<file path="src/rtl/mc_control_fsm.sv">
// Multicycle control FSM for the TSC CPU datapath: sequences fetch/decode/exec/mem/writeback.
// Latency: JMP/WWD 2, branch/JPR/JAL 3, R-type/imm/JRL 4, SWD 4, LWD 5 cycles plus memory waits.
// Backpressure: mem_req is held until mem_ready; a watchdog moves to ERR after TIMEOUT unanswered cycles.
//
// Ports: clk/reset_n (async active-low); opcode/func_code/bcond from the IR and ALU;
// mem_ready completes the pending memory request; all other ports are datapath
// mux selects and enables, plus halt/mem_err (sticky) and num_inst (retired count).
module mc_control_fsm #(
   parameter int OPCODE_W = 4,
   parameter int FUNC_W   = 6,
   parameter int CNT_W    = 16,
   parameter int TIMEOUT  = 64,
   parameter int TMO_W    = 8
) (
   input  logic                clk,
   input  logic                reset_n,
   input  logic [OPCODE_W-1:0] opcode,
   input  logic [FUNC_W-1:0]   func_code,
   input  logic                bcond,
   input  logic                mem_ready,
   output logic                mem_req,
   output logic                mem_we,
   output logic                i_or_d,
   output logic                ir_write,
   output logic                mem_to_reg,
   output logic                reg_write,
   output logic                pc_write,
   output logic [1:0]          pc_src,
   output logic                alu_src_a,
   output logic [1:0]          alu_src_b,
   output logic                alu_op,
   output logic                save_alu_out,
   output logic                pc_to_reg,
   output logic                wwd,
   output logic                halt,
   output logic                new_inst,
   output logic                mem_err,
   output logic [CNT_W-1:0]    num_inst
);

   localparam logic [OPCODE_W-1:0] OP_BNE = OPCODE_W'(0);
   localparam logic [OPCODE_W-1:0] OP_BEQ = OPCODE_W'(1);
   localparam logic [OPCODE_W-1:0] OP_BGZ = OPCODE_W'(2);
   localparam logic [OPCODE_W-1:0] OP_BLZ = OPCODE_W'(3);
   localparam logic [OPCODE_W-1:0] OP_ADI = OPCODE_W'(4);
   localparam logic [OPCODE_W-1:0] OP_ORI = OPCODE_W'(5);
   localparam logic [OPCODE_W-1:0] OP_LHI = OPCODE_W'(6);
   localparam logic [OPCODE_W-1:0] OP_LWD = OPCODE_W'(7);
   localparam logic [OPCODE_W-1:0] OP_SWD = OPCODE_W'(8);
   localparam logic [OPCODE_W-1:0] OP_JMP = OPCODE_W'(9);
   localparam logic [OPCODE_W-1:0] OP_JAL = OPCODE_W'(10);
   localparam logic [OPCODE_W-1:0] OP_ALU = OPCODE_W'(15);

   localparam logic [FUNC_W-1:0] F_SHR = FUNC_W'(7);   // funcs 0..7 are plain ALU ops
   localparam logic [FUNC_W-1:0] F_JPR = FUNC_W'(25);
   localparam logic [FUNC_W-1:0] F_JRL = FUNC_W'(26);
   localparam logic [FUNC_W-1:0] F_WWD = FUNC_W'(28);
   localparam logic [FUNC_W-1:0] F_HLT = FUNC_W'(29);

   typedef enum logic [2:0] {
      S_IDLE, S_FETCH, S_DECODE, S_EXEC, S_MEM, S_WB, S_HALT, S_ERR
   } state_t;

   state_t state, next_state;

   // Instruction class decode
   logic is_br, is_imm, is_lhi, is_lwd, is_swd, is_jmp, is_jal;
   logic is_rtype, is_jpr, is_jrl, is_wwd, is_hlt, is_valid;

   always_comb begin
      is_br    = 1'b0;
      is_imm   = 1'b0;
      is_lhi   = 1'b0;
      is_lwd   = 1'b0;
      is_swd   = 1'b0;
      is_jmp   = 1'b0;
      is_jal   = 1'b0;
      is_rtype = 1'b0;
      is_jpr   = 1'b0;
      is_jrl   = 1'b0;
      is_wwd   = 1'b0;
      is_hlt   = 1'b0;
      case (opcode)
         OP_BNE, OP_BEQ, OP_BGZ, OP_BLZ: is_br  = 1'b1;
         OP_ADI, OP_ORI:                 is_imm = 1'b1;
         OP_LHI:                         is_lhi = 1'b1;
         OP_LWD:                         is_lwd = 1'b1;
         OP_SWD:                         is_swd = 1'b1;
         OP_JMP:                         is_jmp = 1'b1;
         OP_JAL:                         is_jal = 1'b1;
         OP_ALU: begin
            if (func_code <= F_SHR)       is_rtype = 1'b1;
            else if (func_code == F_JPR)  is_jpr   = 1'b1;
            else if (func_code == F_JRL)  is_jrl   = 1'b1;
            else if (func_code == F_WWD)  is_wwd   = 1'b1;
            else if (func_code == F_HLT)  is_hlt   = 1'b1;
         end
         default: ;
      endcase
      is_valid = is_br | is_imm | is_lhi | is_lwd | is_swd | is_jmp | is_jal |
                 is_rtype | is_jpr | is_jrl | is_wwd | is_hlt;
   end

   // Watchdog: counts consecutive unanswered request cycles. Every entry into
   // FETCH/MEM follows a non-waiting cycle, so clearing on !waiting suffices.
   logic [TMO_W-1:0] wait_cnt;
   logic             waiting, tmo;

   assign waiting = mem_req & ~mem_ready;
   assign tmo     = (TIMEOUT != 0) && waiting && (wait_cnt == TMO_W'(TIMEOUT - 1));

   always_ff @(posedge clk or negedge reset_n) begin
      if (!reset_n)     wait_cnt <= '0;
      else if (waiting) wait_cnt <= wait_cnt + 1'b1;
      else              wait_cnt <= '0;
   end

   always_ff @(posedge clk or negedge reset_n) begin
      if (!reset_n) state <= S_IDLE;
      else          state <= next_state;
   end

   always_ff @(posedge clk or negedge reset_n) begin
      if (!reset_n)      num_inst <= '0;
      else if (pc_write) num_inst <= num_inst + 1'b1;
   end

   // Outputs are decoded from state (plus IR fields/handshake inputs), so an
   // async reset forcing IDLE drops every output in the same instant.
   always_comb begin
      next_state   = state;
      mem_req      = 1'b0;
      mem_we       = 1'b0;
      i_or_d       = 1'b0;
      ir_write     = 1'b0;
      mem_to_reg   = 1'b0;
      reg_write    = 1'b0;
      pc_write     = 1'b0;
      pc_src       = 2'd0;
      alu_src_a    = 1'b0;
      alu_src_b    = 2'd0;
      alu_op       = 1'b0;
      save_alu_out = 1'b0;
      pc_to_reg    = 1'b0;
      wwd          = 1'b0;
      halt         = 1'b0;
      new_inst     = 1'b0;
      mem_err      = 1'b0;
      case (state)
         S_IDLE: next_state = S_FETCH;
         S_FETCH: begin
            mem_req   = 1'b1;
            alu_src_b = 2'd1;
            ir_write  = mem_ready;
            // A response on the deadline cycle still counts as success.
            if (mem_ready) next_state = S_DECODE;
            else if (tmo)  next_state = S_ERR;
         end
         S_DECODE: begin
            new_inst = 1'b1;
            if (is_jmp) begin
               pc_write   = 1'b1;
               pc_src     = 2'd2;
               next_state = S_FETCH;
            end else if (is_jal) begin
               next_state = S_WB;
            end else if (is_wwd) begin
               wwd        = 1'b1;
               pc_write   = 1'b1;
               next_state = S_FETCH;
            end else if (is_hlt) begin
               next_state = S_HALT;
            end else if (!is_valid) begin
               pc_write   = 1'b1;     // unknown encodings retire as NOP
               next_state = S_FETCH;
            end else begin
               next_state = S_EXEC;
            end
         end
         S_EXEC: begin
            alu_src_a    = 1'b1;
            alu_op       = 1'b1;
            save_alu_out = 1'b1;
            if (is_lhi)                           alu_src_b = 2'd3;
            else if (is_imm || is_lwd || is_swd)  alu_src_b = 2'd2;
            if (is_br) begin
               pc_write   = 1'b1;
               pc_src     = bcond ? 2'd1 : 2'd0;
               next_state = S_FETCH;
            end else if (is_jpr) begin
               pc_write   = 1'b1;
               pc_src     = 2'd1;
               next_state = S_FETCH;
            end else if (is_lwd || is_swd) begin
               next_state = S_MEM;
            end else begin
               next_state = S_WB;
            end
         end
         S_MEM: begin
            mem_req = 1'b1;
            i_or_d  = 1'b1;
            mem_we  = is_swd;
            if (mem_ready) begin
               if (is_swd) begin
                  pc_write   = 1'b1;
                  next_state = S_FETCH;
               end else begin
                  next_state = S_WB;
               end
            end else if (tmo) begin
               next_state = S_ERR;
            end
         end
         S_WB: begin
            reg_write  = 1'b1;
            pc_write   = 1'b1;
            mem_to_reg = is_lwd;
            pc_to_reg  = is_jal | is_jrl;
            if (is_jal)      pc_src = 2'd2;
            else if (is_jrl) pc_src = 2'd1;
            next_state = S_FETCH;
         end
         S_HALT: halt    = 1'b1;
         S_ERR:  mem_err = 1'b1;
         default: next_state = S_IDLE;
      endcase
   end

endmodule

</file>
<file path="config.mk">
export PLATFORM = ihp-sg13g2
export DESIGN_NAME = mc_control_fsm
export DESIGN_NICKNAME = d
export VERILOG_FILES = /design/src/rtl/mc_control_fsm.sv
export SDC_FILE = /design/constraint.sdc
export NUM_CORES = 1
export LEC_CHECK = 0
export ABC_AREA = 1
export BUFFER_PORTS_ARGS = -buffer_cell sg13g2_buf_2
export CAP_MARGIN = 20
export CORE_MARGIN = 25
export CORE_UTILIZATION = 45
export DETAILED_ROUTE_END_ITERATION = 7
export GPL_TIMING_DRIVEN = 0
export PLACE_DENSITY = 0.67
export SETUP_SLACK_MARGIN = 0.05
export SLEW_MARGIN = 20
export SYNTH_ARGS = -nofsm -noshare
export SYNTH_HDL_FRONTEND = slang
export SYNTH_SLANG_ARGS = --single-unit
</file>
<file path="constraint.sdc">
create_clock -name clk -period 2.1 [get_ports clk]
set_input_delay 0.21 -clock clk [delete_from_list [all_inputs] [get_ports clk]]
set_output_delay 0.21 -clock clk [all_outputs]
set_load 0.05 [all_outputs]
</file>
<file path="ihp-sg13g2_excerpts/config.mk">
# Excerpt of ihp-sg13g2/config.mk
# A value set with ?= is a default, which the design's own settings replace.
export DONT_USE_CELLS += \
sg13g2_lgcp_1 \
sg13g2_sighold \
sg13g2_slgcp_1 \
sg13g2_dfrbp_2
export MIN_ROUTING_LAYER    ?= Metal2
export MAX_ROUTING_LAYER    ?= Metal5
</file>
<file path="ihp-sg13g2_excerpts/tech.lef">
# Excerpt of ihp-sg13g2/lef/sg13g2_tech.lef
LAYER Metal1
  TYPE ROUTING ;
  DIRECTION HORIZONTAL ;
  PITCH 0.42 ;
  WIDTH 0.16 ;
END Metal1
LAYER Metal2
  TYPE ROUTING ;
  DIRECTION VERTICAL ;
  PITCH 0.48 ;
  WIDTH 0.20 ;
END Metal2
LAYER Metal3
  TYPE ROUTING ;
  DIRECTION HORIZONTAL ;
  PITCH 0.42 ;
  WIDTH 0.20 ;
END Metal3
LAYER Metal4
  TYPE ROUTING ;
  DIRECTION VERTICAL ;
  PITCH 0.48 ;
  WIDTH 0.20 ;
END Metal4
LAYER Metal5
  TYPE ROUTING ;
  DIRECTION HORIZONTAL ;
  PITCH 0.42 ;
  WIDTH 0.20 ;
END Metal5
# Excerpt of ihp-sg13g2/lef/sg13g2_stdcell.lef
SITE CoreSite
  CLASS CORE ;
  SIZE 0.48 BY 3.78 ;
END CoreSite
</file>
<file path="ihp-sg13g2_excerpts/setRC.tcl">
# Excerpt of ihp-sg13g2/setRC.tcl
# Resistance in kohm and capacitance in pF, per um of wire. Final timing uses extracted values instead.
set_layer_rc -layer Metal2 -resistance 2.53519E-03 -capacitance 1.69121E-04
set_layer_rc -layer Metal3 -resistance 1.54329E-03 -capacitance 1.82832E-04
set_layer_rc -layer Metal4 -resistance 6.31424E-04 -capacitance 1.66454E-04
set_layer_rc -layer Metal5 -resistance 6.84051E-04 -capacitance 8.57431E-05
set_wire_rc -signal -resistance 2.07259E-03 -capacitance 1.73072E-04
set_wire_rc -clock -resistance 2.48603E-03 -capacitance 1.44812E-04
</file>
<file path="ihp-sg13g2_excerpts/cells.lib">
/* Parts of the Liberty data used for synthesis and timing (excerpt, values as in the source).
   Cells: for some kinds of gate, the type with the most instances after synthesis of run 1. Some
   cells of the worst setup path after layout of run 1 are included. Some of that path's arcs have
   their delay table, with only the index points near the path's slews and loads. Of an arc's
   conditions, only those that set its delay on the path are kept. Other cells, attributes and
   tables are omitted. */
/* ihp-sg13g2/lib/sg13g2_stdcell_typ_1p20V_25C.lib */
library (sg13g2_stdcell_typ_1p20V_25C) {
  delay_model : table_lookup;
  capacitive_load_unit (1,pf);
  leakage_power_unit : "1pW";
  time_unit : "1ns";
  voltage_unit : "1V";
  nom_temperature : 25;
  nom_voltage : 1.2;
  operating_conditions (sg13g2_stdcell_typ_1p20V_25C) {
    process : 1;
    temperature : 25;
    voltage : 1.2;
  }
  lu_table_template (TIMING_DELAY_7x7ds1) {
    variable_1 : input_net_transition;
    variable_2 : total_output_net_capacitance;
  }
  cell (sg13g2_a21oi_2) {
    area : 14.5152;
    pin (Y) {
      direction : "output";
      function : "!((A1*A2)+B1)";
      max_capacitance : 0.6;
      timing () {
        related_pin : "B1";
        timing_sense : negative_unate;
        timing_type : combinational;
        when : "(A1 * !A2)";
        cell_fall (TIMING_DELAY_7x7ds1) {
          index_1 ("0.0186, 0.0966");
          index_2 ("0.001, 0.0468");
          values ( \
            "0.0200406, 0.0739098", \
            "0.0394624, 0.119988" \
          );
        }
      }
    }
    pin (A1) {
      direction : "input";
      capacitance : 0.00581304;
    }
    pin (A2) {
      direction : "input";
      capacitance : 0.00608028;
    }
    pin (B1) {
      direction : "input";
      capacitance : 0.00564011;
    }
  }
  cell (sg13g2_buf_8) {
    area : 23.5872;
    pin (X) {
      direction : "output";
      function : "A";
      max_capacitance : 2.4;
      timing () {
        related_pin : "A";
        timing_sense : positive_unate;
        timing_type : combinational;
        cell_rise (TIMING_DELAY_7x7ds1) {
          index_1 ("0.0186, 0.0966");
          index_2 ("0.001, 0.1872");
          values ( \
            "0.0558704, 0.128711", \
            "0.0936785, 0.167695" \
          );
        }
      }
    }
    pin (A) {
      direction : "input";
      capacitance : 0.00856578;
    }
  }
  cell (sg13g2_dfrbpq_1) {
    area : 48.9888;
    cell_leakage_power : 510.516;
    pin (Q) {
      direction : "output";
      function : "IQ";
      max_capacitance : 0.3;
      timing () {
        related_pin : "CLK";
        timing_sense : non_unate;
        timing_type : rising_edge;
        cell_rise (TIMING_DELAY_7x7ds1) {
          index_1 ("0.0186, 0.0966");
          index_2 ("0.0234, 0.039");
          values ( \
            "0.221556, 0.264872", \
            "0.259702, 0.303134" \
          );
        }
      }
    }
    pin (CLK) {
      direction : "input";
      capacitance : 0.00276968;
    }
    pin (D) {
      direction : "input";
      capacitance : 0.00141962;
    }
    pin (RESET_B) {
      direction : "input";
      capacitance : 0.00508666;
    }
    ff (IQ,IQN) {
      clear : "RESET_B'";
      clocked_on : "CLK";
      next_state : "D";
    }
  }
  cell (sg13g2_inv_1) {
    area : 5.4432;
    cell_leakage_power : 63.0032;
    pin (Y) {
      direction : "output";
      function : "!(A)";
      max_capacitance : 0.3;
      timing () {
        related_pin : "A";
        timing_sense : negative_unate;
        timing_type : combinational;
        cell_fall (TIMING_DELAY_7x7ds1) {
          index_1 ("0.0966, 0.174");
          index_2 ("0.001, 0.0234");
          values ( \
            "0.0396842, 0.11785", \
            "0.0504068, 0.151895" \
          );
        }
      }
    }
    pin (A) {
      direction : "input";
      capacitance : 0.00286745;
    }
  }
  cell (sg13g2_nand2_1) {
    area : 7.2576;
    cell_leakage_power : 81.2456;
    pin (Y) {
      direction : "output";
      function : "!(A*B)";
      max_capacitance : 0.3;
      timing () {
        related_pin : "A";
        timing_sense : negative_unate;
        timing_type : combinational;
        cell_rise (TIMING_DELAY_7x7ds1) {
          index_1 ("0.0186, 0.0966");
          index_2 ("0.001, 0.0234, 0.039");
          values ( \
            "0.022718, 0.0868603, 0.130096", \
            "0.0437056, 0.129513, 0.174291" \
          );
        }
      }
    }
    pin (A) {
      direction : "input";
      capacitance : 0.00288593;
    }
    pin (B) {
      direction : "input";
      capacitance : 0.00297812;
    }
  }
  cell (sg13g2_nand4_1) {
    area : 10.8864;
    pin (Y) {
      direction : "output";
      function : "!(A*B*C*D)";
      max_capacitance : 0.3;
      timing () {
        related_pin : "A";
        timing_sense : negative_unate;
        timing_type : combinational;
        cell_fall (TIMING_DELAY_7x7ds1) {
          index_1 ("0.0966, 0.174");
          index_2 ("0.001, 0.0234, 0.039");
          values ( \
            "0.0832838, 0.269501, 0.392465", \
            "0.101703, 0.302745, 0.426483" \
          );
        }
      }
    }
    pin (A) {
      direction : "input";
      capacitance : 0.00287103;
    }
    pin (B) {
      direction : "input";
      capacitance : 0.00301034;
    }
    pin (C) {
      direction : "input";
      capacitance : 0.00302907;
    }
    pin (D) {
      direction : "input";
      capacitance : 0.00299934;
    }
  }
  cell (sg13g2_nor3_1) {
    area : 9.072;
    pin (Y) {
      direction : "output";
      function : "!(A+B+C)";
      max_capacitance : 0.3;
      timing () {
        related_pin : "C";
        timing_sense : negative_unate;
        timing_type : combinational;
        cell_rise (TIMING_DELAY_7x7ds1) {
          index_1 ("0.0966, 0.174, 0.3294");
          index_2 ("0.001, 0.0234");
          values ( \
            "0.079928, 0.28532", \
            "0.0963977, 0.315647", \
            "0.11943, 0.375461" \
          );
        }
      }
    }
    pin (A) {
      direction : "input";
      capacitance : 0.00301098;
    }
    pin (B) {
      direction : "input";
      capacitance : 0.00302226;
    }
    pin (C) {
      direction : "input";
      capacitance : 0.00289876;
    }
  }
}
</file>
Word level (Yosys, flattened, before mapping)
Index checks and enable logic that the tools add are counted.
Storage, ports and cells
  output and inout port bits: 35
  memories kept: 0
  latch bits: 0
  word-level logic and storage cells: 130
  RAM bits: 0
  bits of input ports: 14
  bits in read-only memories: 0
  flip-flop bits (word level): 27
Cells by class
  shifts and indexed selects: 0
  multiply operators: 0
  divide/modulo/power cells: 0
  reduce and logical (&&, ||, !) cells: 11
  add/sub/neg operators: 2
  bitwise operators: 14
  order comparisons: 1
  equality and inequality tests: 23
  mux-type cells: 76
Operators by type and width (number)
  $mux W1: 56
  $mux W3: 10
  $eq A6 B5 Y1 const B: 4
  $add A16 B1 Y16 const B: 1
  $eq A4 B3 Y1 const B: 4
  $eq A4 B4 Y1 const B: 4
  $pmux W3 S5: 1
  $eq A3 B3 Y1 const B: 4
  $or A1 B1 Y1: 12
  $mux W2: 5
  $add A8 B1 Y8 const B: 1
  $eq A4 B2 Y1 const B: 2
  $eq A8 B6 Y1 const B: 1
  $mux W8: 1
  $eq A3 B2 Y1 const B: 2
  $le A6 B3 Y1 const B: 1
  $pmux W2 S3: 1
  $reduce_or A2 Y1: 3
  $reduce_bool A5 Y1: 1
  $eq A4 B1 Y1 const B: 1
  $logic_not A4 Y1: 1
  $pmux W1 S4: 1
  $pmux W2 S2: 1
  $reduce_or A4 Y1: 1
  6 further kinds: 8

Depth between registers and ports, before layout
Gate-level depths: netlist of run 1.
  word-level depth: 20
  depth in mapped cells: 13
  mapped depth without buffers: 13

Worst setup path before layout of run 1
No wires, ideal clock.
  kind: register to register
  from: reg state[2]
  to: reg num_inst[15]
  setup time: 0.122 ns
  data arrival time: 1.313 ns
  stages on the path, launching flop included: 11
  buffers on the path: 1
  data required time: 1.978 ns
  slack: 0.665 ns
  period minus slack after synthesis: 1.435 ns
  cell sequence: dfrbpq_1 inv_1 nor3_2 nand3_1 nand2_1 a21oi_2 nand2_2 buf_8 nand4_1 nor3_1 nor2_1
Between the ends
  longest elaborated chain between the ends: 2
  elaborated cells on any way between the ends: 5
  those cells by class: eq/ne (4); mux (1)
RTL lines
  start, declared: line 64  | state_t state, next_state;
  start signal, assigned: line 120  | else state <= next_state;
  $eq A3 B3 Y1 / $eq A3 B2 Y1 (equally long branches): line 149  | case (state)
  $pmux W1 S4 (*): line 149
  named net pc_write: line 27  | output logic pc_write,
  end signal, assigned: line 125  | else if (pc_write) num_inst <= num_inst + 1'b1;
  end, declared: line 38  | output logic [CNT_W-1:0] num_inst
Mark *: on every way through the listed nets, which the timed path passes. The rest lies on a longest branch.
A chain may end at the register's enable or synchronous reset.

Worst setup path in the final report of run 1
  from: reg state[2]
  to: reg num_inst[15]
Between the ends
  longest elaborated chain between the ends: 2
  elaborated cells on any way between the ends: 5
  those cells by class: eq/ne (4); mux (1)
RTL lines (line)
  $eq A3 B3 Y1 / $eq A3 B2 Y1 (equally long branches): 149
  $pmux W1 S4 (*): 149
Every way passes the cells marked *; elsewhere a longest branch is shown, timed or not.

Use of the excerpt's cells after synthesis of run 1
Cells by type
  inv_1: number 30, total area 163.3 sq um
  nand2_1: number 28, total area 203.2 sq um
  dfrbpq_1: number 27, total area 1322.7 sq um
  nor3_1: number 17, total area 154.2 sq um
  nand4_1: number 7, total area 76.2 sq um
  a21oi_2: number 2, total area 29.0 sq um
  buf_8: number 1, total area 23.6 sq um
  types not in the excerpt (20): number 98, total area 952.5 sq um
  total: number 210, total area 2924.8 sq um

Cell delays on the worst setup path of the routed design of run 1
Extracted parasitics: loads include the wires, and delays are computed at the effective capacitance, not at the whole load.
Start of the path
  kind: register to register
  clock arrival at the launching flip-flop: 0.1918 ns
Arcs
  dfrbpq_1: timing arc CLK -> Q, transitions rise -> rise, wire delay to the input 0.0000 ns, input transition 0.0453 ns, fanout 5, load 0.0262 pF, cell delay 0.2422 ns, output arrival 0.4340 ns
  inv_1: timing arc A -> Y, transitions rise -> fall, wire delay to the input 0.0005 ns, input transition 0.1122 ns, fanout 2, load 0.0124 pF, cell delay 0.0841 ns, output arrival 0.5186 ns
  nor3_2: timing arc C -> Y, transitions fall -> rise, wire delay to the input 0.0000 ns, input transition 0.0618 ns, fanout 5, load 0.0225 pF, cell delay 0.1581 ns, output arrival 0.6767 ns
  nand3_1: timing arc C -> Y, transitions rise -> fall, wire delay to the input 0.0002 ns, input transition 0.1730 ns, fanout 1, load 0.0042 pF, cell delay 0.1212 ns, output arrival 0.7981 ns
  nand2_1: timing arc A -> Y, transitions fall -> rise, wire delay to the input 0.0000 ns, input transition 0.0765 ns, fanout 1, load 0.0069 pF, cell delay 0.0595 ns, output arrival 0.8576 ns
  a21oi_2: timing arc B1 -> Y, transitions rise -> fall, wire delay to the input 0.0001 ns, input transition 0.0473 ns, fanout 1, load 0.0073 pF, cell delay 0.0359 ns, output arrival 0.8936 ns
  nand2_2: timing arc B -> Y, transitions fall -> rise, wire delay to the input 0.0001 ns, input transition 0.0682 ns, fanout 3, load 0.0175 pF, cell delay 0.0680 ns, output arrival 0.9616 ns
  buf_8: timing arc A -> X, transitions rise -> rise, wire delay to the input 0.0002 ns, input transition 0.0549 ns, fanout 3, load 0.0148 pF, cell delay 0.0789 ns, output arrival 1.0407 ns
  buf_1: timing arc A -> X, transitions rise -> rise, wire delay to the input 0.0001 ns, input transition 0.0225 ns, fanout 8, load 0.0338 pF, cell delay 0.1460 ns, output arrival 1.1868 ns
  nand4_1: timing arc A -> Y, transitions rise -> fall, wire delay to the input 0.0002 ns, input transition 0.1433 ns, fanout 2, load 0.0091 pF, cell delay 0.1647 ns, output arrival 1.3518 ns
  nor3_1: timing arc C -> Y, transitions fall -> rise, wire delay to the input 0.0000 ns, input transition 0.1496 ns, fanout 1, load 0.0035 pF, cell delay 0.1151 ns, output arrival 1.4669 ns
  nor2_1: timing arc A -> Y, transitions rise -> fall, wire delay to the input 0.0000 ns, input transition 0.1014 ns, fanout 1, load 0.0020 pF, cell delay 0.0556 ns, output arrival 1.5225 ns
At the end point
  data arrival time: 1.5225 ns
  data required time: 2.1845 ns
  slack: 0.6620 ns

==> results.sh, run 1 <==
export IMPL_cts_tree="done"
export IMPL_syn2layout_area_growth_pct=18.8
export IMPL_fillers=362
export IMPL_rsz0062_at_grt="no"
export IMPL_gp_congestion=0.481
export IMPL_ys_flop_type="dfrbpq_1"
export IMPL_synthesis_area_um2=2920
export IMPL_ys_top_cells_by_area="dfrbpq_1 (45%), nand2_1 (6.9%), nor2_1 (6.7%)"
export IMPL_grt_pass1_vias=1543
export IMPL_io_buffers=48
export IMPL_grt_overflow=0
export IMPL_drt_pass1_iter_count=4
export IMPL_hold_viol=0
export IMPL_regArea_um2=1320
export IMPL_critPathKind="flip-flop to flip-flop"
export IMPL_track_usage_pct=4.67
export IMPL_clk_path_buf_depth=2
export IMPL_max_freq_mhz=695
export IMPL_wl_per_cell_um=21.1
export IMPL_worst_hold_path_num_cells=1
export IMPL_outcome="finished clean"
export IMPL_maxSlewViolCount=0
export IMPL_startpoint="state[2]"
export IMPL_clk_pin_slew_worst_paths_ns=0.05
export IMPL_yosys_area_top_type_share_pct=45.2
export IMPL_drt_iter0_drc=62
export IMPL_cts_setup_buffers=0
export IMPL_r2r_slack_ns=0.66
export IMPL_antenna_found_initial=0
export IMPL_r2r_cells=11
export IMPL_reg2reg_from="state[2]"
export IMPL_core_um2=6060
export IMPL_timing_final_crit_share_pct=68.5
export IMPL_cts_resized_gates=0
export IMPL_synth_seq_area_share_pct=45.2
export IMPL_yosysTopAreaCell="dfrbpq_1"
export IMPL_multiInputGateArea_um2=1350
export IMPL_vias=1425
export IMPL_relSlewSlack_pct=89.7
export IMPL_reg2reg_to="num_inst[15]"
export IMPL_dp_cells=263
export IMPL_period_needed_ns=1.44
export IMPL_io_pins=49
export IMPL_dieArea_um2=17100
export IMPL_cp_end_kind="flip-flop"
export IMPL_die_x_um=131
export IMPL_htreeDepth=2
export IMPL_syn_nets=224
export IMPL_worstSkewPairLatency_ns=0.19
export IMPL_cts_sinks=27
export IMPL_netlist_instances=210
export IMPL_finClkSkew_ns=0.00302
export IMPL_cap_violations=0
export IMPL_grt_max_degree=9
export IMPL_finalSetupTns_ns=0
export IMPL_setup_violations=0
export IMPL_critPathTopFamily="simple AND/OR/NAND/NOR gates"
export IMPL_hpwl_mm=4.73
export IMPL_drc=0
export IMPL_cp_slowest_cell="dfrbpq_1"
export IMPL_syn_avg_cell_area_um2=13.9
export IMPL_worstPathRequired_ns=2.18
export IMPL_cts_hold_buffers=0
export IMPL_drive_above_1_share_pct=28.3
export IMPL_start_util_pct=48.3
export IMPL_ys_types=27
export IMPL_tap_cell_count=0
export IMPL_ys_warn_count=1
export IMPL_ir_worst_vdd_mv=2.55
export IMPL_antennaDiodeCount=0
export IMPL_grt_pass1_wl_mm=9.30
export IMPL_worst_pin_slew_ns=0.259
export IMPL_nets=284
export IMPL_holdCritPathClass="flip-flop to flip-flop"
export IMPL_viasPerCell=5.30
export IMPL_worstHoldEndpoint="wait_cnt[0]"
export IMPL_final_antenna_net_count=0
export IMPL_die_h_um=131
export IMPL_path_cells="inv_1 -> nor3_2 -> nand3_1 -> nand2_1 -> a21oi_2 -> nand2_2 -> buf_8 -> buf_1 -> nand4_1 -> nor3_1 -> nor2_1"
export IMPL_routed_wl_mm=5.66
export IMPL_cp_max_fo=8
export IMPL_hp_start="wait_cnt[0]"
export IMPL_cts_buffers=5
export IMPL_total_power_w=0.000901
export IMPL_arrival_ns=1.52
export IMPL_clockRootBuffer="buf_4"
export IMPL_p_leak_nw=173
export IMPL_startpoint_type="flip-flop"
export IMPL_path_buf_inv=3
export IMPL_synth_seq_cells=27
export IMPL_p_per_area_nw_per_um2=259
export IMPL_max_stage_delay_ns=0.24
export IMPL_final_cell_count_no_fill=269
export IMPL_fp_row_count=20
export IMPL_drv_fanout=0
-- worst max-delay path by stage --
| stage | end | slack, ns | cells after the start |
|---|---|---|---|
| final | num_inst[15] | 0.66 | 11 |
| after global routing | num_inst[15] | 0.48 | 11 |
| after CTS | num_inst[15] | 0.64 | 11 |
| after detailed placement | num_inst[15] | 0.59 | 14 |
| after global placement | num_inst[14] | 0.72 | 12 |
| after floorplan | num_inst[15] | 0.67 | 10 |
-- kinds of logic (layout without fill, tap and decap cells) --
kind of cell	Yosys count	in the layout	share of synthesized area [%]
compound gates	17	17	5.83
xor+xnor	7	7	3.47
buf+inv	39	98	8.62
flops	27	27	45.2
simple gates	120	120	36.8
-- layer usage --
layer   GRT usage [%]  routed length (um)  vias up
Metal5              0                   0        -
Metal4              0                  58        0
Metal3           7.63                2400       14
Metal2           11.5                3210      598
Metal1              -                   -      813
-- Yosys cell counts (4+ instances only) --
master	number
nand2_1	28
nor3_1	17
nand3_1	12
nor3_2	5
a21oi_1	8
inv_1	30
nor2_1	27
o21ai_1	5
nor2b_1	9
xnor2_1	4
inv_2	4
nand2_2	4
nand4_1	7
dfrbpq_1	27
-- report_power, final --
| part | internal (W) | switching, W |
|---|---|---|
| registers | 0.000670 | 0 |
| clock network | 0.0000895 | 0.000105 |
| logic | 0.0000133 | 0.0000229 |
-- through the flow --
| stage | setup slack, ns | hold slack, ns | cell area, um2 | util, % |
|---|---|---|---|---|
| 3_3_place_gp | 0.718 | 0.260 | 3360 | 55.4 |
| 4_1_cts | 0.641 | 0.274 | 3470 | 57.3 |
| 6_report | 0.662 | 0.272 | 3470 | 57.3 |
| 3_5_place_dp | 0.587 | 0.259 | 3400 | 56.0 |
| 5_1_grt | 0.477 | 0.302 | 3470 | 57.3 |
| 2_1_floorplan | 0.665 | 0.246 | 2920 | - |
-- flip-flops by register name, summed over array words and instances (netlist names) --
| signal | count |
|---|---|
| wait_cnt | 8 |
| num_inst | 16 |
| state | 3 |
-- layout make-up --
class | instances | share of cell area (%)
Timing Repair Buffer | 53 | 13.6
Clock buffer | 5 | 2.09
Buffer | 3 | 1.10
Inverter | 36 | 6.16
Sequential cell | 27 | 38.1
Multi-Input combinational cell | 144 | 38.9
Clock inverter | 1 | 0.157
-- placed cells by master (no fill, tap or decap), drive strengths merged, types with 2 or more instances in the layout --
master	Yosys	final
nand2b	2	2
dfrbpq	27	27
inv	36	37
xnor2	4	4
nor2b	10	10
nand3b	3	3
nand2	32	32
nor2	30	30
nand4	7	7
xor2	3	3
o21ai	5	5
a21oi	10	10
buf	3	61
nor3	22	22
nand3	12	12
Note: power is estimated with default switching activity, not from simulation.
==> inputs of run 2 (changes only) <==
- clock period: 2.1 -> 1.4 ns (I/O delays scaled with it)
==> results.sh, run 2 (same netlist as run 1, synthesis figures left out) <==
export IMPL_outcome="finished clean"
export IMPL_cts_buffers=5
export IMPL_holdCritPathClass="primary input to flip-flop"
export IMPL_htreeDepth=2
export IMPL_finClkSkew_ns=0.00711
export IMPL_combPwrFrac_pct=4.0
export IMPL_core_um2=6060
export IMPL_finalSetupTns_ns=0
export IMPL_drv_fanout=0
export IMPL_cts_sinks=27
export IMPL_most_common_layout_cells="buf_2 (49), inv_1 (30), nand2_1 (28)"
export IMPL_r2r_cells=11
export IMPL_worst_hold_path_num_cells=4
export IMPL_p_seq_share_pct=73.3
export IMPL_viasPerCell=5.21
export IMPL_dieArea_um2=17100
export IMPL_fp_row_count=20
export IMPL_cp_end_kind="output pin"
export IMPL_grt_max_degree=9
export IMPL_hp_start="func_code[2]"
export IMPL_routedLengthmetal2_mm=3.56
export IMPL_top_layer_used="Metal4"
export IMPL_regMostFlops="num_inst"
export IMPL_setup_violations=0
export IMPL_ir_worst_vdd_mv=4.08
export IMPL_track_usage_pct=4.99
export IMPL_critPathKind="flip-flop to output pin"
export IMPL_p_sw_share_pct=14.2
export IMPL_cap_violations=0
export IMPL_nets=292
export IMPL_p_per_area_nw_per_um2=384
export IMPL_die_h_um=131
export IMPL_drc=0
export IMPL_routed_wl_mm=6.04
export IMPL_vias=1454
export IMPL_grt_overflow=0
export IMPL_period_needed_ns=1.25
export IMPL_grt_pass1_wl_mm=9.84
export IMPL_io_pins=49
export IMPL_pwr_share_clk_pct=22.7
export IMPL_max_freq_mhz=798
export IMPL_antenna_found_initial=0
export IMPL_tap_cell_count=0
export IMPL_clk_path_buf_depth=2
export IMPL_startpoint_type="flip-flop"
export IMPL_clockRootBuffer="buf_4"
export IMPL_hpwl_mm=4.81
export IMPL_worstPathRequired_ns=1.26
export IMPL_p_switching_w=0.000195
export IMPL_clk_pin_slew_worst_paths_ns=0.05
export IMPL_worst_hold_slack_ns=0.254
export IMPL_antennaDiodeCount=0
export IMPL_wl_per_cell_um=21.6
export IMPL_largest_register_ffs=16
export IMPL_syn2layout_area_growth_pct=22.1
export IMPL_grt_pass1_vias=1571
export IMPL_worstHoldEndpoint="state[0]"
export IMPL_reg2reg_to="num_inst[15]"
export IMPL_die_x_um=131
export IMPL_maxSlewViolCount=0
export IMPL_cp_max_fo=5
export IMPL_relSlewSlack_pct=91.1
export IMPL_start_util_pct=48.3
export IMPL_hold_viol=0
export IMPL_drt_iter0_drc=89
export IMPL_p_leak_nw=166
export IMPL_layout_commonest_cell="buf_2"
export IMPL_wl_metal3_mm=2.44
export IMPL_drive_above_1_share_pct=29.7
export IMPL_cts_tree="done"
export IMPL_arrival_ns=1.11
export IMPL_cts_hold_buffers=0
export IMPL_dr_wl_metal4_um=35
export IMPL_io_buffers=48
export IMPL_gp_congestion=0.497
export IMPL_timing_final_crit_share_pct=89.5
export IMPL_rsz0062_at_grt="yes"
export IMPL_final_antenna_net_count=0
export IMPL_worstSkewPairLatency_ns=0.20
export IMPL_p_int_w=0.00118
export IMPL_r2r_slack_ns=0.17
export IMPL_worst_pin_slew_ns=0.224
export IMPL_fillers=364
export IMPL_drt_pass1_iter_count=4
export IMPL_reg2reg_from="state[2]"
export IMPL_top_regs="num_inst: 16 flops, wait_cnt: 8 flops, state: 3 flops"
## run 2: cell types whose count changed in the layout (fill, tap and decap cells not counted), moves of 2 or more
cell      change
buf_4         +2
buf_1         +7
dfrbpq_1      -2
dfrbpq_2      +2
## run 2: timing repair
| item | 4_1_cts | 5_1_grt |
|---|---|---|
| setup buffers | 5 | 2 |
| resized for setup | 0 | 5 |
| pin swaps | 5 | 3 |
| endpoints found under the setup margin | 4 | 10 |
## run 2: metrics by stage
stage | instance area, um2 | utilization, % | cells | setup slack [ns] | power (W)
2_1_floorplan | 2930 | - | 210 | -0.00666 | 0.00104
3_3_place_gp | 3360 | 55.5 | 258 | 0.0921 | 0.00107
3_5_place_dp | 3410 | 56.2 | 264 | -0.0675 | 0.00107
4_1_cts | 3540 | 58.4 | 277 | 0.0621 | 0.00138
5_1_grt | 3570 | 59.0 | 279 | 0.0421 | 0.00142
6_report | 3570 | 59.0 | 279 | 0.147 | 0.00137
## run 2: worst max-delay path by stage
stage,startpoint,to,slack (ns),depth (start not counted)
5_1_grt,state[2],num_inst[15],0.04,11
3_5_place_dp,opcode[0],num_inst[15],-0.07,14
3_3_place_gp,func_code[5],num_inst[14],0.09,12
4_1_cts,state[0],num_inst[15],0.06,10
6_report,state[1],alu_src_b[0],0.15,6
2_1_floorplan,state[2],num_inst[15],-0.007,10
## run 2: worst max-delay path, stage by stage, from the launching register on
cell	delay [ns]
dfrbpq_1	0.25
inv_2	0.07
nor3_2	0.14
buf_1	0.16
inv_1	0.06
o21ai_1	0.08
buf_2	0.16
## run 2: cell type report
type	count	area, um2	area share (%)
Multi-Input combinational cell	144	1350	37.9
Sequential cell	27	1330	37.1
Timing Repair Buffer	61	546	15.3
Inverter	36	216	6.04
Clock buffer	7	87.1	2.44
Buffer	3	38.1	1.07
Clock inverter	1	5.44	0.152
## run 2: power groups by stage
| stage | logic [W] | registers (W) | clock network [W] |
|---|---|---|---|
| after global placement | 0.0000515 | 0.00102 | 0 |
| after global routing | 0.0000619 | 0.00100 | 0.000351 |
| after floorplan | 0.0000205 | 0.00102 | 0 |
| final | 0.0000547 | 0.00101 | 0.000311 |
| after CTS | 0.0000548 | 0.00100 | 0.000319 |
| after detailed placement | 0.0000547 | 0.00102 | 0 |
## run 2: routing by layer
metal   global-route usage (%)  vias to the layer above
Metal5                       0                        -
Metal4                       0                        0
Metal3                    7.41                        4
Metal2                    13.2                      618
Metal1                       -                      832
==> inputs of run 3 (changes only) <==
- PLACE_DENSITY: 0.67 -> 0.7
- clock period: 1.4 -> 1.15 ns (I/O delays scaled with it)
==> results.sh, run 3 (same netlist as run 1, synthesis figures left out) <==
export IMPL_outcome="finished with violations"
export IMPL_failed_checks="negative setup slack"
export IMPL_grt_pass1_vias=1655
export IMPL_setup_violations=16
export IMPL_grt_max_degree=9
export IMPL_gp_congestion=0.482
export IMPL_worst_pin_slew_ns=0.247
export IMPL_p_leak_nw=147
export IMPL_start_util_pct=48.3
export IMPL_drt_pass1_iter_count=4
export IMPL_relSlewSlack_pct=90.2
export IMPL_finClkSkew_ns=0.00672
export IMPL_final_cell_count_no_fill=315
export IMPL_dp_cells=263
export IMPL_core_um2=6060
export IMPL_period_needed_ns=1.23
export IMPL_final_antenna_net_count=0
export IMPL_p_per_area_nw_per_um2=397
export IMPL_grt_pass1_wl_mm=10.5
export IMPL_startpoint_type="flip-flop"
export IMPL_die_h_um=131
export IMPL_postLayoutSetupSlackWorst_ns=-0.0797
export IMPL_worstSkewPairLatency_ns=0.19
export IMPL_clk_path_buf_depth=2
export IMPL_vias=1675
export IMPL_most_common_layout_cells="buf_2 (44), buf_1 (39), inv_1 (25)"
export IMPL_worstPathRequired_ns=1.03
export IMPL_worstHoldEndpoint="wait_cnt[0]"
export IMPL_syn2layout_area_growth_pct=44.5
export IMPL_antenna_found_initial=0
export IMPL_cts_hold_buffers=0
export IMPL_drive_above_1_share_pct=40.0
export IMPL_htreeDepth=2
export IMPL_regMostFlops="num_inst"
export IMPL_cap_violations=0
export IMPL_holdCritPathClass="primary input to flip-flop"
export IMPL_timing_final_crit_share_pct=107
export IMPL_rsz0062_at_grt="yes"
export IMPL_clk_pin_slew_worst_paths_ns=0.05
export IMPL_antennaDiodeCount=0
export IMPL_finalSetupTns_ns=-0.528
export IMPL_r2r_cells=10
export IMPL_hpwl_mm=4.86
export IMPL_fillers=304
export IMPL_grt_overflow=0
export IMPL_worst_hold_slack_ns=0.204
export IMPL_cts_tree="done"
export IMPL_cp_max_fo=4
export IMPL_die_x_um=131
export IMPL_multiInputGateArea_um2=1450
export IMPL_tap_cell_count=0
export IMPL_cp_end_kind="output pin"
export IMPL_maxSlewViolCount=0
export IMPL_worst_hold_path_num_cells=4
export IMPL_fp_row_count=20
export IMPL_clockRootBuffer="buf_4"
export IMPL_largest_register_ffs=16
export IMPL_max_freq_mhz=813
export IMPL_arrival_ns=1.11
export IMPL_nets=328
export IMPL_top_regs="num_inst: 16 flops, wait_cnt: 8 flops, state: 3 flops"
export IMPL_viasPerCell=5.32
export IMPL_ir_worst_vdd_mv=4.31
export IMPL_cts_sinks=27
export IMPL_io_pins=49
export IMPL_dieArea_um2=17100
export IMPL_track_usage_pct=5.35
export IMPL_cts_buffers=5
export IMPL_layout_commonest_cell="buf_2"
export IMPL_routed_wl_mm=7.02
export IMPL_io_buffers=48
export IMPL_hp_start="mem_ready"
export IMPL_drc=0
export IMPL_drv_fanout=0
export IMPL_hold_viol=0
export IMPL_reg2reg_from="state[2]"
export IMPL_r2r_slack_ns=-0.04
export IMPL_reg2reg_to="num_inst[15]"
export IMPL_drt_iter0_drc=65
export IMPL_critPathKind="flip-flop to output pin"
export IMPL_wl_per_cell_um=22.3
export IMPL_regArea_um2=1330
run 3: area by class of cell:
cell class,count,area share (%)
repair buffers,97,25.0
plain buffers,3,1.67
clock inverters,1,0.129
clock buffers,7,2.06
flip-flops and latches,27,31.5
inverters,36,5.41
multi-input cells,144,34.2
run 3: repair_timing:
item                       CTS  global route
pin swaps                   16            10
setup buffers               23            21
gates resized for setup     51            16
setup endpoints to repair   28            39
run 3: metal layers:
layer,track usage [%],vias up,wire (um)
Metal1,-,900,-
Metal3,8.20,37,2860
Metal2,13.8,738,3990
Metal5,0,-,0
Metal4,0,0,171
run 3: power by group:
group          switching [W]  total [W]  internal [W]
Sequential                 0    0.00122       0.00122
Clock               0.000197   0.000381      0.000183
Combinational      0.0000472  0.0000749     0.0000277
Total               0.000245    0.00168       0.00144
run 3: worst max-delay path by stage:
| stage | start | endpoint | slack, ns | depth (start not counted) |
|---|---|---|---|---|
| finish | state[0] | wwd | -0.08 | 6 |
| global route | state[0] | wwd | -0.16 | 6 |
| CTS | state[2] | num_inst[15] | -0.02 | 11 |
| detailed placement | opcode[0] | num_inst[15] | -0.29 | 14 |
| global placement | opcode[0] | num_inst[14] | -0.15 | 13 |
| floorplan | state[2] | num_inst[15] | -0.26 | 10 |
run 3: stage by stage:
stage / util, % / total power, W / worst slack (ns) / area (um2)
floorplan: - / 0.00127 / -0.257 / 2950
global placement: 55.9 / 0.00130 / -0.147 / 3390
detailed placement: 56.5 / 0.00131 / -0.290 / 3420
CTS: 66.0 / 0.00168 / -0.0195 / 4000
global route: 69.8 / 0.00172 / -0.159 / 4230
finish: 69.8 / 0.00168 / -0.0797 / 4230
run 3: worst max-delay path, cell delays in order (launching register included):
cell and delay, ns:
dfrbpq_2 0.22, buf_1 0.08, nor3_2 0.14, buf_2 0.13
nand4_1 0.14, nor2b_2 0.10, buf_8 0.11
